File: src/rtl/fir_pkg.sv
// Shared FIR datapath constants and the coefficient loader state type.
// The coefficient source is parameterized from these same constants.
package fir_pkg;

  localparam int COEFF_LENGTH = 20;
  localparam int COEFF_WIDTH  = 18;
  localparam int COEFF_ADDR_W = $clog2(COEFF_LENGTH);

  typedef enum logic [1:0] {
    IDLE    = 2'd0,
    PRIME   = 2'd1,
    CAPTURE = 2'd2,
    DONE    = 2'd3
  } loader_state_t;

endpackage

File: src/rtl/coeff_bank.sv
// Tap register bank: one write port and one registered read port.
// Out-of-range reads return zero; a same-edge read and write returns the old word.
module coeff_bank
  import fir_pkg::*;
#(
  parameter int length     = COEFF_LENGTH,
  parameter int data_width = COEFF_WIDTH,
  parameter int addr_width = COEFF_ADDR_W
) (
  input  logic                  clk_i,
  input  logic                  rst_ni,
  input  logic                  we_i,
  input  logic [addr_width-1:0] waddr_i,
  input  logic [data_width-1:0] wdata_i,
  input  logic [addr_width-1:0] raddr_i,
  output logic [data_width-1:0] rdata_o
);

  logic [data_width-1:0] mem_q [length];
  logic [data_width-1:0] rdata_q;

  always_ff @(posedge clk_i or negedge rst_ni) begin
    if (!rst_ni) begin
      for (int i = 0; i < length; i++) begin
        mem_q[i] <= '0;
      end
    end else if (we_i && (int'(waddr_i) < length)) begin
      mem_q[waddr_i] <= wdata_i;
    end
  end

  always_ff @(posedge clk_i or negedge rst_ni) begin
    if (!rst_ni) begin
      rdata_q <= '0;
    end else if (int'(raddr_i) < length) begin
      rdata_q <= mem_q[raddr_i];
    end else begin
      rdata_q <= '0;
    end
  end

  assign rdata_o = rdata_q;

endmodule

File: src/rtl/coeff_loader.sv
// Receives one serial coefficient load into the tap bank and checks its length
// against the source end-of-stream flag; serves the bank to the MAC array.
module coeff_loader
  import fir_pkg::*;
#(
  parameter int length     = COEFF_LENGTH,
  parameter int data_width = COEFF_WIDTH,
  parameter int addr_width = COEFF_ADDR_W
) (
  input  logic                  clock,
  input  logic                  reset_n,
  input  logic                  load_start,
  output logic                  coeff_enable,
  input  logic [data_width-1:0] coeff_in,
  input  logic                  coeff_set_flag,
  input  logic [addr_width-1:0] rd_addr,
  output logic [data_width-1:0] rd_data,
  output logic                  coeff_ready,
  output logic                  load_error,
  output logic [1:0]            dbg_state
);

  localparam logic [addr_width-1:0] LAST_IDX = addr_width'(length - 1);

  loader_state_t         state_q, state_d;
  logic [addr_width-1:0] wr_idx_q, wr_idx_d;
  logic                  enable_q, enable_d;
  logic                  ready_q, ready_d;
  logic                  error_q, error_d;
  logic                  bank_we;
  logic                  at_last;

  assign at_last = (wr_idx_q == LAST_IDX);

  // Handshake: coeff_enable asks the source for words; the source answers one
  // cycle later, so PRIME absorbs that latency and CAPTURE takes one word per edge.
  always_comb begin
    state_d  = state_q;
    wr_idx_d = wr_idx_q;
    enable_d = enable_q;
    ready_d  = ready_q;
    error_d  = error_q;
    bank_we  = 1'b0;
    case (state_q)
      IDLE, DONE: begin
        if (load_start) begin
          state_d  = PRIME;
          enable_d = 1'b1;
          ready_d  = 1'b0;
          error_d  = 1'b0;
          wr_idx_d = '0;
        end
      end
      PRIME: begin
        state_d = CAPTURE;
      end
      CAPTURE: begin
        bank_we  = 1'b1;
        wr_idx_d = wr_idx_q + 1'b1;
        if (coeff_set_flag && at_last) begin
          state_d  = DONE;
          enable_d = 1'b0;
          ready_d  = 1'b1;
        end else if (coeff_set_flag || at_last) begin
          // Flag and length disagree: keep what was written, report the error.
          state_d  = IDLE;
          enable_d = 1'b0;
          error_d  = 1'b1;
        end
      end
      default: begin
        state_d = IDLE;
      end
    endcase
  end

  always_ff @(posedge clock or negedge reset_n) begin
    if (!reset_n) begin
      state_q  <= IDLE;
      wr_idx_q <= '0;
      enable_q <= 1'b0;
      ready_q  <= 1'b0;
      error_q  <= 1'b0;
    end else begin
      state_q  <= state_d;
      wr_idx_q <= wr_idx_d;
      enable_q <= enable_d;
      ready_q  <= ready_d;
      error_q  <= error_d;
    end
  end

  coeff_bank #(
    .length    (length),
    .data_width(data_width),
    .addr_width(addr_width)
  ) u_bank (
    .clk_i  (clock),
    .rst_ni (reset_n),
    .we_i   (bank_we),
    .waddr_i(wr_idx_q),
    .wdata_i(coeff_in),
    .raddr_i(rd_addr),
    .rdata_o(rd_data)
  );

  assign coeff_enable = enable_q;
  assign coeff_ready  = ready_q;
  assign load_error   = error_q;
  assign dbg_state    = state_q;

endmodule

File: config.mk
export PLATFORM = ihp-sg13g2
export DESIGN_NAME = coeff_loader
export DESIGN_NICKNAME = d
export VERILOG_FILES = /design/src/rtl/fir_pkg.sv /design/src/rtl/coeff_bank.sv /design/src/rtl/coeff_loader.sv
export SDC_FILE = /design/constraint.sdc
export NUM_CORES = 1
export LEC_CHECK = 0
export ABC_CLOCK_PERIOD_IN_PS = 1300
export BUFFER_PORTS_ARGS = -buffer_cell sg13g2_buf_2
export CAP_MARGIN = 20
export CORE_MARGIN = 18
export CORE_UTILIZATION = 45
export DETAILED_ROUTE_END_ITERATION = 7
export PLACE_DENSITY = 0.77
export SYNTH_ARGS = -nofsm -noshare
export SYNTH_HDL_FRONTEND = slang
export SYNTH_SLANG_ARGS = --single-unit
export TNS_END_PERCENT = 20
File: constraint.sdc
create_clock -name clock -period 1.3 [get_ports clock]
set_clock_uncertainty 0.1 [all_clocks]
set_input_delay 0.065 -clock clock [delete_from_list [all_inputs] [get_ports clock]]
set_output_delay 0.065 -clock clock [all_outputs]
set_load 0.02 [all_outputs]
==> results of run 1 <==
==> per-stage QoR <==
stage | utilization (%) | instance area, um^2 | setup TNS [ns]
after floorplan | - | 32700 | -3.71
after global placement | 48.3 | 34900 | -2.88
after detailed placement | 48.3 | 34900 | -4.46
after CTS | 52.9 | 38200 | -0.500
after global routing | 53.2 | 38500 | -9.53
final | 53.2 | 38500 | -0.00118
==> per-layer routing <==
layer	vias to the layer above	track usage, %	part of all wire (%)	routed length (um)
Metal1	5376	-	-	-
Metal2	5269	20.4	53	32300
Metal3	157	13.5	44	26800
Metal4	2	0.315	2.2	1330
Metal5	-	0	0.013	8
==> where the power goes <==
part,switching (uW),internal [uW],total (uW)
Sequential,746,19100,19800
Clock,3470,6720,10200
Combinational,1570,2400,3970
==> cells by family (layout without fill, tap and decap cells) <==
family / Yosys count / in the layout / share of synthesized area, %
multiplexers: 490 / 490 / 31.0
AO/OA/AOI/OAI: 70 / 70 / 2.10
XOR/XNOR: 2 / 2 / 0.0888
flip-flops: 388 / 388 / 58.1
AND/OR/NAND/NOR: 137 / 137 / 3.60
buffers and inverters: 129 / 432 / 5.12
==> area by class of cell <==
class / count / share of cell area, %
Clock buffer: 65 / 7.16
Inverter: 6 / 0.0849
Timing Repair Buffer: 360 / 12.0
Sequential cell: 388 / 49.4
Multi-Input combinational cell: 699 / 31.3
Clock inverter: 1 / 0.0283
==> cells in the mapped netlist, drive strengths merged, types with 2 or more instances <==
master    n
nor3      4
nand2b    8
nand4     2
a22oi    19
buf     123
dfrbpq  388
mux4     62
nor2     59
inv       6
nand3b    2
nand2    10
nor2b    28
a21o      3
nor4     14
mux2    428
o21ai    22
or2       4
nand3     4
a21oi    25
==> state kept, by name (all words and copies together) (netlist names) <==
signal and count:
wr_idx_q 5, u_bank.rdata_o 18, load_error 1, coeff_ready 1, coeff_enable 1, dbg_state 2, u_bank.mem_q 360
==> worst max-delay path by stage <==
| stage | start | cells after the start | slack, ns | to |
|---|---|---|---|---|
| 6_report | dbg_state[1] | 7 | -0.001 | u_bank.mem_q[198] |
| 5_1_grt | dbg_state[1] | 7 | -0.10 | u_bank.mem_q[132] |
| 4_1_cts | dbg_state[1] | 7 | -0.04 | u_bank.mem_q[202] |
| 3_5_place_dp | dbg_state[1] | 6 | -0.09 | u_bank.mem_q[185] |
| 3_3_place_gp | rd_addr[0] | 8 | -0.08 | u_bank.rdata_o[13] |
| 2_1_floorplan | dbg_state[1] | 8 | -0.04 | u_bank.mem_q[80] |
==> layout by cell type, fill, tap and decap left out, types with 2 or more instances in the layout <==
cell           Yosys  layout
mux2_1           428     428
dfrbpq_1         388     387
buf_1             59     135
buf_2             20     107
buf_16             8      69
buf_8             16      65
mux4_1            62      62
nor2_1            59      54
buf_4             20      27
nor2b_1           27      26
a21oi_1           25      25
o21ai_1           22      22
dlygate4sd3_1      0      22
a22oi_1           19      19
nor4_1            14      14
nand2_1           10       9
nand2b_1           8       8
inv_1              6       6
nor2_2             0       5
or2_1              4       4
nand3_1            4       4
a21o_1             3       3
nor3_1             2       2
nand3b_1           2       2
nor2b_2            1       2
nand4_1            2       2
nor3_2             2       2
==> critical path: cells and delay by family, from the launching register on <==
kind / cells / cell delay, ns
buf+inv: 3 / 0.34
flops: 1 / 0.19
mux: 1 / 0.16
simple gates: 3 / 0.38
==> timing repair <==
item                       CTS  global route
setup endpoints to repair  113           275
hold endpoints to repair   132             0
hold buffers                22             0
setup buffers                6             3
pin swaps                    2             3
gates resized for setup     16            16
==> impl_results.md, run 1 <==
* Outcome: finished, violations left
* Failing checks: setup timing
* RSZ-0062 raised after global routing: yes
* Worst slew margin at between 80 and 90%
* Wirelength per Cell at about 40 um
* PnR worst setup slack at -0.00118 ns
* # setup viols final at 1
* Tapcells at 0
* Leakage power at 2.47 uW
* Chip width at ~310 um
* Crit-path max FO at 7
* Latest clock arrival within the worst-skew pair at ~0.34 ns
* Hold path depth at 4
* FF-to-FF setup slack at -0.001 ns
* Area of the multi-input gates at 0.0120 mm^2
* Final cell count without fillers at 1519
* Num Clock Sinks at just under 400
* Syn_nets at approximately 1200
* Hold Startpoint: rd_addr[1]
* Clk root buf: buf_8
* Max VDD drop at 0.0109 V
* Starting Density at between 40% and 50%
* Drt first-iter violations at roughly 590
* Max Clk Rate at ~0.77 GHz
* Post-synth top area cell: dfrbpq_1
* Avg Inst Size Synth at approximately 27 um^2
* YS warnings at 1
* Mapped Area at 0.0327 mm^2
* Final GP Congestion at about 0.45
* P&R area growth vs syn at 17.6%
* Port Buffer Count at 49
* Placed insts at ~1400
* Die Ht at 306 um
* Total power at roughly 34000 uW
* Share of cells above drive strength 1 at between 10% and 20%
* DR vias at around 11000
* Post-DRT Antenna Nets at 0
* Req. time, crit path at 1.42 ns
* Hold endpoint: u_bank.rdata_o[16]
* Main synth FF type: dfrbpq_1
* Critical path type: flop to flop
* Detailed Place HPWL at ~44000 um
* Part of the cycle the worst path needs at 100%
* Power density over the cells at 883 mW/mm^2
* Die area at roughly 0.093 mm^2
* Min cycle time layout at around 1.3 ns
* CTS Buffer Depth at 3
* Distinct cells, synth at 30
* Worst Setup Start Kind: flop
* FF+latch count, synth at around 390
* CP dominant cell by count: buf_2
* TritonCTS clock tree: done
* Worst reg2reg startpoint: dbg_state[1]
* Max-fanout violation count at 0
* Worst Reg-to-Reg Cells at 7
* Max-cap violations at 0
* Fillers at approximately 3500
* Final wirelength at between 60000 and 70000 um
* Final hold vios at 0
* Gr usage total at under 10%
* Cells after Synth at between 1000 and 1500
* Grt ovf at 0
* Drt via density at a little over 7
* Class of the worst hold path: primary input to flop
* Vias in the first global route at 11900
* Num rows at 71
* Initial antenna violation count at 0
* Core area at ~0.072 mm^2
* Top cell type's share of synthesized area at 58.1%
* Critical path's largest stage delay at 0.19 ns
* First-pass GRT wire length at slightly above 90000 um
* FF-to-FF End: u_bank.mem_q[198]
* Arr. time, crit path at about 1.4 ns
* Final hold slack at 0.0341 ns
* Reg area at ~0.019 mm^2
* Max H-tree Level at 3
* Pre-CTS setup slack at -0.0892 ns
* Initial DRT Pass Iterations at 5
* Crit-path cells: nor2b_2 -> nand4_1 -> buf_2 -> nor3_2 -> buf_2 -> buf_8 -> mux2_1
* Pin count of the biggest net entering global routing at 9
* Num CTS Buffers at 58
* Critical Path Sink Type: flop
* Clock transition at path regs at approximately 0.030 ns
* N_diodes at 0
* Worst slew pin tran at around 0.34 ns
* Sequential area share after synthesis at between 50% and 60%
* Slowest stage cell, crit path: dfrbpq_2
* # DRC at 0
* Fin. max-slew vios at 0
* # nets final at around 1500
* Synth top area cells: dfrbpq_1, mux2_1, mux4_1, buf_1, nor2_1
* IO Pins at 50
No activity file was read; power rests on OpenSTA's default activity.
==> run 2, diff against run 1 <==
Settings changed: CORE_MARGIN 18 to not set.
==> run 2 against run 1 <==
Against the previous run:
- the flow still finishes with violations (setup timing)
- largest power group unchanged
- design area is 1.3% higher
- sequential share of layout area is 0.63 points lower
- setup slack worse by 0.028 ns
- largest cell class unchanged
- highest routed layer unchanged
==> impl_results.md, run 2 (synthesized netlist as in run 1, its figures left out) <==
* Max FFs per register at 360 (unchanged)
* Grt ovf at 0 (unchanged)
* Core area at 0.0713 mm^2 (was 0.0723 mm^2)
* Drt first-iter violations at 602 (was 587)
* Max Clk Rate at 0.752 GHz (was 0.769 GHz)
* N_diodes at 0 (unchanged)
* Die Ht at 305 um (was 306 um)
* PnR worst setup slack at -0.0295 ns (was -0.00118 ns)
* Vias in the first global route at 11800 (was 11900)
* Most frequent cells in the layout: mux2_1, dfrbpq_1, buf_1, buf_2, buf_8 (was mux2_1, dfrbpq_1, buf_1, buf_2, buf_16)
* Worst reg2reg startpoint: dbg_state[1] (unchanged)
* Fillers at 3405 (was 3495)
* Arr. time, crit path at 1.44 ns (was 1.42 ns)
* Most flop-heavy register: u_bank.mem_q (unchanged)
* FF-to-FF setup slack at -0.03 ns (was -0.001 ns)
* Share of power burned in combinational logic at 12.0% (was 11.7%)
* # nets final at 1574 (was 1540)
* Total power at 34100 uW (was 34000 uW)
* Max-cap violations at 0 (unchanged)
* Worst slew pin tran at 0.279 ns (was 0.342 ns)
* P&R area growth vs syn at 19.2% (was 17.6%)
* Worst Reg-to-Reg Cells at 7 (unchanged)
* Max VDD drop at 0.0106 V (was 0.0109 V)
* Tapcells at 0 (unchanged)
* Num Clock Sinks at 388 (unchanged)
* Initial DRT Pass Iterations at 4 (was 5)
* Die area at 0.0928 mm^2 (was 0.0934 mm^2)
* Worst slew margin at 88.9% (was 86.4%)
* Part of the cycle the worst path needs at 102% (was 100%)
* Critical path type: flop to flop (unchanged)
* Clk pwr share at 29.9% (was 30.0%)
* FF-to-FF End: u_bank.mem_q[137] (was u_bank.mem_q[198])
* Pint at 28300 uW (was 28200 uW)
* # setup viols final at 36 (was 1)
* Clk root buf: buf_8 (unchanged)
* Share of total power in sequential cells at 58.1% (was 58.3%)
* Final GP Congestion at 0.455 (was 0.452)
* Max H-tree Level at 3 (unchanged)
* Chip width at 305 um (was 306 um)
* Drt via density at 7.13 (was 7.11)
* Crit-path max FO at 7 (unchanged)
* Post-DRT Antenna Nets at 0 (unchanged)
* Outcome: finished, violations left (unchanged)
* Clock transition at path regs at 0.03 ns (about the same)
* Share of cells above drive strength 1 at 19.3% (was 18.4%)
* Num CTS Buffers at 58 (unchanged)
* Req. time, crit path at 1.41 ns (was 1.42 ns)
* TritonCTS clock tree: done (unchanged)
* Starting Density at 45.9% (was 45.2%)
* Pre-CTS setup slack at -0.147 ns (was -0.0892 ns)
* Wirelength per Cell at 39.4 um (was 39.8 um)
* NetSw at 5830 uW (was 5790 uW)
* Final wirelength at 61200 um (was 60400 um)
* Final hold vios at 0 (unchanged)
* Leakage power at 2.38 uW (was 2.47 uW)
* DR vias at 11100 (was 10800)
* Sw Ratio at 17.1% (was 17.0%)
* Num rows at 70 (was 71)
* Worst Setup Start Kind: flop (unchanged)
* Power density over the cells at 876 mW/mm^2 (was 883 mW/mm^2)
* Critical Path Sink Type: flop (unchanged)
* Fin. max-slew vios at 0 (unchanged)
* Min cycle time layout at 1.33 ns (was 1.30 ns)
* CTS Buffer Depth at 3 (unchanged)
* Pin count of the biggest net entering global routing at 9 (unchanged)
* Class of the worst hold path: primary input to async pin (was primary input to flop)
* Failing checks: setup timing (unchanged)
* Port Buffer Count at 49 (unchanged)
* Gr usage total at 8.51% (was 8.37%)
* # DRC at 0 (unchanged)
* IO Pins at 50 (unchanged)
* RSZ-0062 raised after global routing: yes (unchanged)
* Detailed Place HPWL at 44200 um (was 44400 um)
* Initial antenna violation count at 0 (unchanged)
* First-pass GRT wire length at 92300 um (was 91100 um)
* Latest clock arrival within the worst-skew pair at 0.34 ns (about the same)
* Most common cell after layout, fill and taps aside: mux2_1 (unchanged)
* Max-fanout violation count at 0 (unchanged)
-- run 2: changes by cell type in the layout (fill, tap and decap cells not counted), sizes merged --
cell	before	now
buf	403	432
dlygate4sd3	22	27
-- run 2: worst max-delay path by stage --
stage | startpoint | endpoint | slack (ns)
3_5_place_dp | wr_idx_q[4] | u_bank.mem_q[284] | -0.15
5_1_grt | dbg_state[0] | u_bank.mem_q[44] | -0.12
4_1_cts | dbg_state[1] | u_bank.mem_q[138] | -0.04
6_report | dbg_state[1] | u_bank.mem_q[137] | -0.03
2_1_floorplan | dbg_state[1] | u_bank.mem_q[80] | -0.04
3_3_place_gp | wr_idx_q[4] | u_bank.mem_q[283] | -0.09
-- run 2: timing repair --
item                       4_1_cts  5_1_grt
hold endpoints to repair       138        0
pin swaps                        2        2
resized for setup               24       17
setup endpoints to repair      178      272
setup buffers                    5       18
hold buffers                    27        0
-- run 2: cell type report --
type	instances	area (um^2)	share of cell area, %
timing repair buffer	394	5060	13.0
inverter	6	34.5	0.0885
sequential	388	19000	48.8
multi-input combinational	699	12100	31.1
clock buffer	65	2750	7.06
clock inverter	1	10.9	0.0279
-- run 2: stage by stage --
step	util (%)	cell area, um^2	std cells	setup TNS (ns)	hold slack (ns)
global placement	49.5	35300	1433	-2.48	0.184
global route	54.7	39000	1553	-13.44	0.0208
CTS	54.3	38700	1535	-0.804	0.0194
detailed placement	49.5	35300	1437	-6.44	0.195
floorplan	-	32700	1216	-3.71	0.0620
finish	54.7	39000	1553	-0.451	0.0424
-- run 2: power groups by stage --
stage / combinational [uW] / clock [uW] / sequential [uW]
after CTS: 4090 / 10200 / 19800
after global routing: 4420 / 10600 / 20000
after detailed placement: 3960 / 0 / 19900
after floorplan: 2850 / 0 / 19700
final: 4100 / 10200 / 19800
after global placement: 3870 / 0 / 19900
-- run 2: worst max-delay path: stages (launching register included) --
cell,delay (ns)
dfrbpq_2,0.19
nor2b_2,0.14
nand4_1,0.11
buf_2,0.13
nor3_2,0.16
buf_8,0.13
buf_16,0.08
mux2_1,0.15
-- run 2: layer usage --
metal / GRT usage, % / wire length (um) / up-vias / part of all wire (%)
Metal2: 21.1 / 32700 / 5391 / 53
Metal1: - / - / 5468 / -
Metal5: 0 / 10 / - / 0.016
Metal4: 0.275 / 1610 / 2 / 2.6
Metal3: 13.4 / 26900 / 210 / 44
==> run 3, diff against run 2 <==
Settings changed: ABC_AREA set to 1, PLACE_DENSITY 0.77 to 0.76, SYNTH_HIERARCHICAL set to 1.
==> run 3 against run 2 <==
Against the previous run:
- the flow still finishes with violations (setup timing)
- highest routed layer unchanged
- count of clock-buffer cells in the layout is the same
- worst hold slack worse by 0.018 ns
- maximum frequency fell by 1.3%
- final cell count grew 69%
- utilization down 2.4 points
- non-clock buffer count increased by 90
- critical endpoint is now u_bank/mem_q[243]
- critical path depth increased by 3
- routed wire length grew 18%
- register-to-register slack worse by 0.02 ns
==> impl_results.md, run 3 <==
* Critical path type: flop to flop (unchanged)
* Worst Setup Start Kind: flop (unchanged)
* Placed inst area at 0.0376 mm^2 (was 0.0353 mm^2)
* Grt ovf at 0 (unchanged)
* Main synth FF type: dfrbpq_1 (unchanged)
* Max FFs per register at 360 (unchanged)
* Req. time, crit path at 1.35 ns (was 1.41 ns)
* Num rows at 74 (was 70)
* Final cell count without fillers at 2621 (was 1553)
* Arr. time, crit path at 1.40 ns (was 1.44 ns)
* Share of total power in sequential cells at 56.0% (was 58.1%)
* Sw Ratio at 21.1% (was 17.1%)
* Most frequent cells after synthesis: nand2_1, dfrbpq_1, o21ai_1, nand2b_1, inv_1 (was mux2_1, dfrbpq_1, mux4_1, buf_1, nor2_1)
* Min cycle time layout at 1.35 ns (was 1.33 ns)
* Detailed Place HPWL at 53100 um (was 44200 um)
* PnR worst setup slack at -0.0471 ns (was -0.0295 ns)
* # nets final at 2642 (was 1574)
* Vias in the first global route at 16400 (was 11800)
* Distinct cells, synth at 28 (was 30)
* Finished layout cell area at 0.0416 mm^2 (was 0.0390 mm^2)
* Avg Inst Size Synth at 16.1 um^2 (was 26.9 um^2)
* Cells after Synth at 2262 (was 1216)
* Initial antenna violation count at 0 (unchanged)
* Clock transition at path regs at 0.02 ns (was 0.03 ns)
* Final wirelength at 72500 um (was 61200 um)
* Critical path's largest stage delay at 0.21 ns (was 0.19 ns)
* Die area at 0.102 mm^2 (was 0.0928 mm^2)
* Core Util, Final at 52.3% (was 54.7%)
* Power density over the cells at 921 mW/mm^2 (was 876 mW/mm^2)
* Slowest stage cell, crit path: nor4_2 (was dfrbpq_2)
* Top cell type's share of synthesized area at 52.1% (was 58.1%)
* Share of cells above drive strength 1 at 15.0% (was 19.3%)
* Worst slew pin tran at 0.268 ns (was 0.279 ns)
* Most flop-heavy register: u_bank/mem_q (was u_bank.mem_q)
* Max-fanout violation count at 0 (unchanged)
* Tapcells at 0 (unchanged)
* Worst Reg-to-Reg Cells at 10 (was 7)
* Critical Path Sink Type: flop (unchanged)
* RSZ-0062 raised after global routing: yes (unchanged)
* Drt via density at 6.39 (was 7.13)
* Max VDD drop at 0.00955 V (was 0.0106 V)
* Clk root buf: buf_16 (was buf_8)
* Latest clock arrival within the worst-skew pair at 0.28 ns (was 0.34 ns)
* Worst slew margin at 89.3% (was 88.9%)
* Pint at 30200 uW (was 28300 uW)
* N_diodes at 0 (unchanged)
* Syn_nets at 2289 (was 1243)
* Share of power burned in combinational logic at 15.6% (was 12.0%)
* Max-cap violations at 0 (unchanged)
* Chip width at 320 um (was 305 um)
* Max H-tree Level at 3 (unchanged)
* Synth top area cells: dfrbpq_1, nand2_1, o21ai_1, nand2b_1, buf_8 (was dfrbpq_1, mux2_1, mux4_1, buf_1, nor2_1)
* IO Pins at 50 (unchanged)
* FF+latch count, synth at 388 (unchanged)
* Crit-path cells: inv_2 -> nor2_2 -> inv_4 -> nor4_2 -> buf_1 -> nand2_2 -> buf_8 -> buf_16 -> nand2_1 -> o21ai_1 (was nor2b_2 -> nand4_1 -> buf_2 -> nor3_2 -> buf_8 -> buf_16 -> mux2_1)
* Die Ht at 320 um (was 305 um)
* P&R area growth vs syn at 14.0% (was 19.2%)
* Fin. max-slew vios at 0 (unchanged)
* Final GP Congestion at 0.464 (was 0.455)
* Clk pwr share at 28.4% (was 29.9%)
* Crit-path max FO at 8 (was 7)
* Drt first-iter violations at 1304 (was 602)
* Num Clock Sinks at 388 (unchanged)
* Final hold vios at 0 (unchanged)
* Post-DRT Antenna Nets at 0 (unchanged)
* Core area at 0.0795 mm^2 (was 0.0713 mm^2)
* Max Clk Rate at 0.742 GHz (was 0.752 GHz)
* Outcome: finished, violations left (unchanged)
* Post-synth top area cell: dfrbpq_1 (unchanged)
* Pin count of the biggest net entering global routing at 9 (unchanged)
* Metal4 WL at 3440 um (was 1610 um)
* NetSw at 8080 uW (was 5830 uW)
* Starting Density at 45.9% (about the same)
* Mapped Area at 0.0365 mm^2 (was 0.0327 mm^2)
* Port Buffer Count at 49 (unchanged)
* Most frequent cells in the layout: nand2_1, dfrbpq_1, o21ai_1, buf_1, nand2b_1 (was mux2_1, dfrbpq_1, buf_1, buf_2, buf_8)
* Failing checks: setup timing (unchanged)
* # DRC at 0 (unchanged)
* Wirelength per Cell at 27.7 um (was 39.4 um)
* Metal2 wire length at 36900 um (was 32700 um)
* Most common cell after layout, fill and taps aside: nand2_1 (was mux2_1)
* TritonCTS clock tree: done (unchanged)
* Sequential area share after synthesis at 52.1% (was 58.1%)
* Class of the worst hold path: primary input to flop (was primary input to async pin)
* Most frequent cell after synthesis: nand2_1 (was mux2_1)
* YS warnings at 4 (was 1)
* Metal3 WL at 32100 um (was 26900 um)
* CTS Buffer Depth at 3 (unchanged)
* Initial DRT Pass Iterations at 5 (was 4)
* Hold path depth at 3
* Fillers at 4278 (was 3405)
* Leakage power at 2.73 uW (was 2.38 uW)
* Placed insts at 2527 (was 1437)
* Part of the cycle the worst path needs at 104% (was 102%)
* Num CTS Buffers at 58 (unchanged)
* Gr usage total at 8.97% (was 8.51%)
* Total power at 38300 uW (was 34100 uW)
* # setup viols final at 45 (was 36)
* DR vias at 16700 (was 11100)
* First-pass GRT wire length at 111000 um (was 92300 um)
-- run 3: worst max-delay path, delay by kind of cell, from the launching register on --
| kind | cells | cell delay [ns] |
|---|---|---|
| buffers and inverters | 5 | 0.44 |
| flip-flops | 1 | 0.18 |
| AND/OR/NAND/NOR | 4 | 0.43 |
| AO/OA/AOI/OAI | 1 | 0.06 |
-- run 3: timing repair --
| item | in CTS | in global routing |
|---|---|---|
| gates resized for setup | 5 | 101 |
| gates cloned | 0 | 0 |
| pin swaps | 3 | 5 |
| hold buffers | 11 | 0 |
| setup endpoints to repair | 70 | 231 |
| setup buffers | 4 | 13 |
| endpoints found under the hold margin | 28 | 0 |
-- run 3: path summary, 6_finish.rpt --
check                                   from            endpoint  slack (ns)
setup / recovery                dbg_state[1]   u_bank/mem_q[243]       -0.05
hold reg to reg            u_bank/mem_q[275]   u_bank/mem_q[275]        0.18
setup reg to reg                dbg_state[1]   u_bank/mem_q[243]       -0.05
min in group asynchronous            reset_n   u_bank/mem_q[159]        0.11
hold / removal                   coeff_in[7]   u_bank/mem_q[295]        0.02
max in group asynchronous            reset_n  u_bank/rdata_o[15]        0.54
-- run 3: power by group through the flow --
stage / registers (uW) / logic, uW / clock network, uW
6_report: 21500 / 5960 / 10900
5_1_grt: 21700 / 6630 / 11300
4_1_cts: 21400 / 5710 / 10800
3_5_place_dp: 21500 / 5610 / 0
3_3_place_gp: 21400 / 5330 / 0
2_1_floorplan: 21100 / 4200 / 0
-- run 3: layer usage --
metal   global-route usage (%)  up-vias  share of wire (%)
Metal3                    14.5      543                 44
Metal2                    21.9     7885                 51
Metal1                       -     8302                  -
Metal4                   0.208       10                4.7
Metal5                       0        -              0.084
-- run 3: metrics by stage --
step | hold WS (ns) | setup TNS (ns) | worst slack, ns
4_1_cts | 0.00122 | -0.000815 | -0.000815
2_1_floorplan | 0.0620 | 0 | 0.000688
3_5_place_dp | 0.179 | -2.54 | -0.196
3_3_place_gp | 0.172 | -0.789 | -0.123
5_1_grt | 0.00383 | -4.98 | -0.103
6_report | 0.0240 | -0.761 | -0.0471
-- run 3: final cells by class --
cell class / instances / area, um^2 / area share [%]
Clock inverter: 1 / 10.9 / 0.0262
Clock buffer: 65 / 2950 / 7.09
Multi-Input combinational cell: 1521 / 13100 / 31.4
Sequential cell: 388 / 19000 / 45.7
Timing Repair Buffer: 484 / 5620 / 13.5
Inverter: 162 / 922 / 2.22
-- run 3: logic make-up after synthesis --
group	count (synthesis)	synth area share, %
AOI/OAI and AO/OA	496	12.6
DFF	388	52.1
buffers and inverters	353	12.3
and+or+nand+nor	1025	23.0
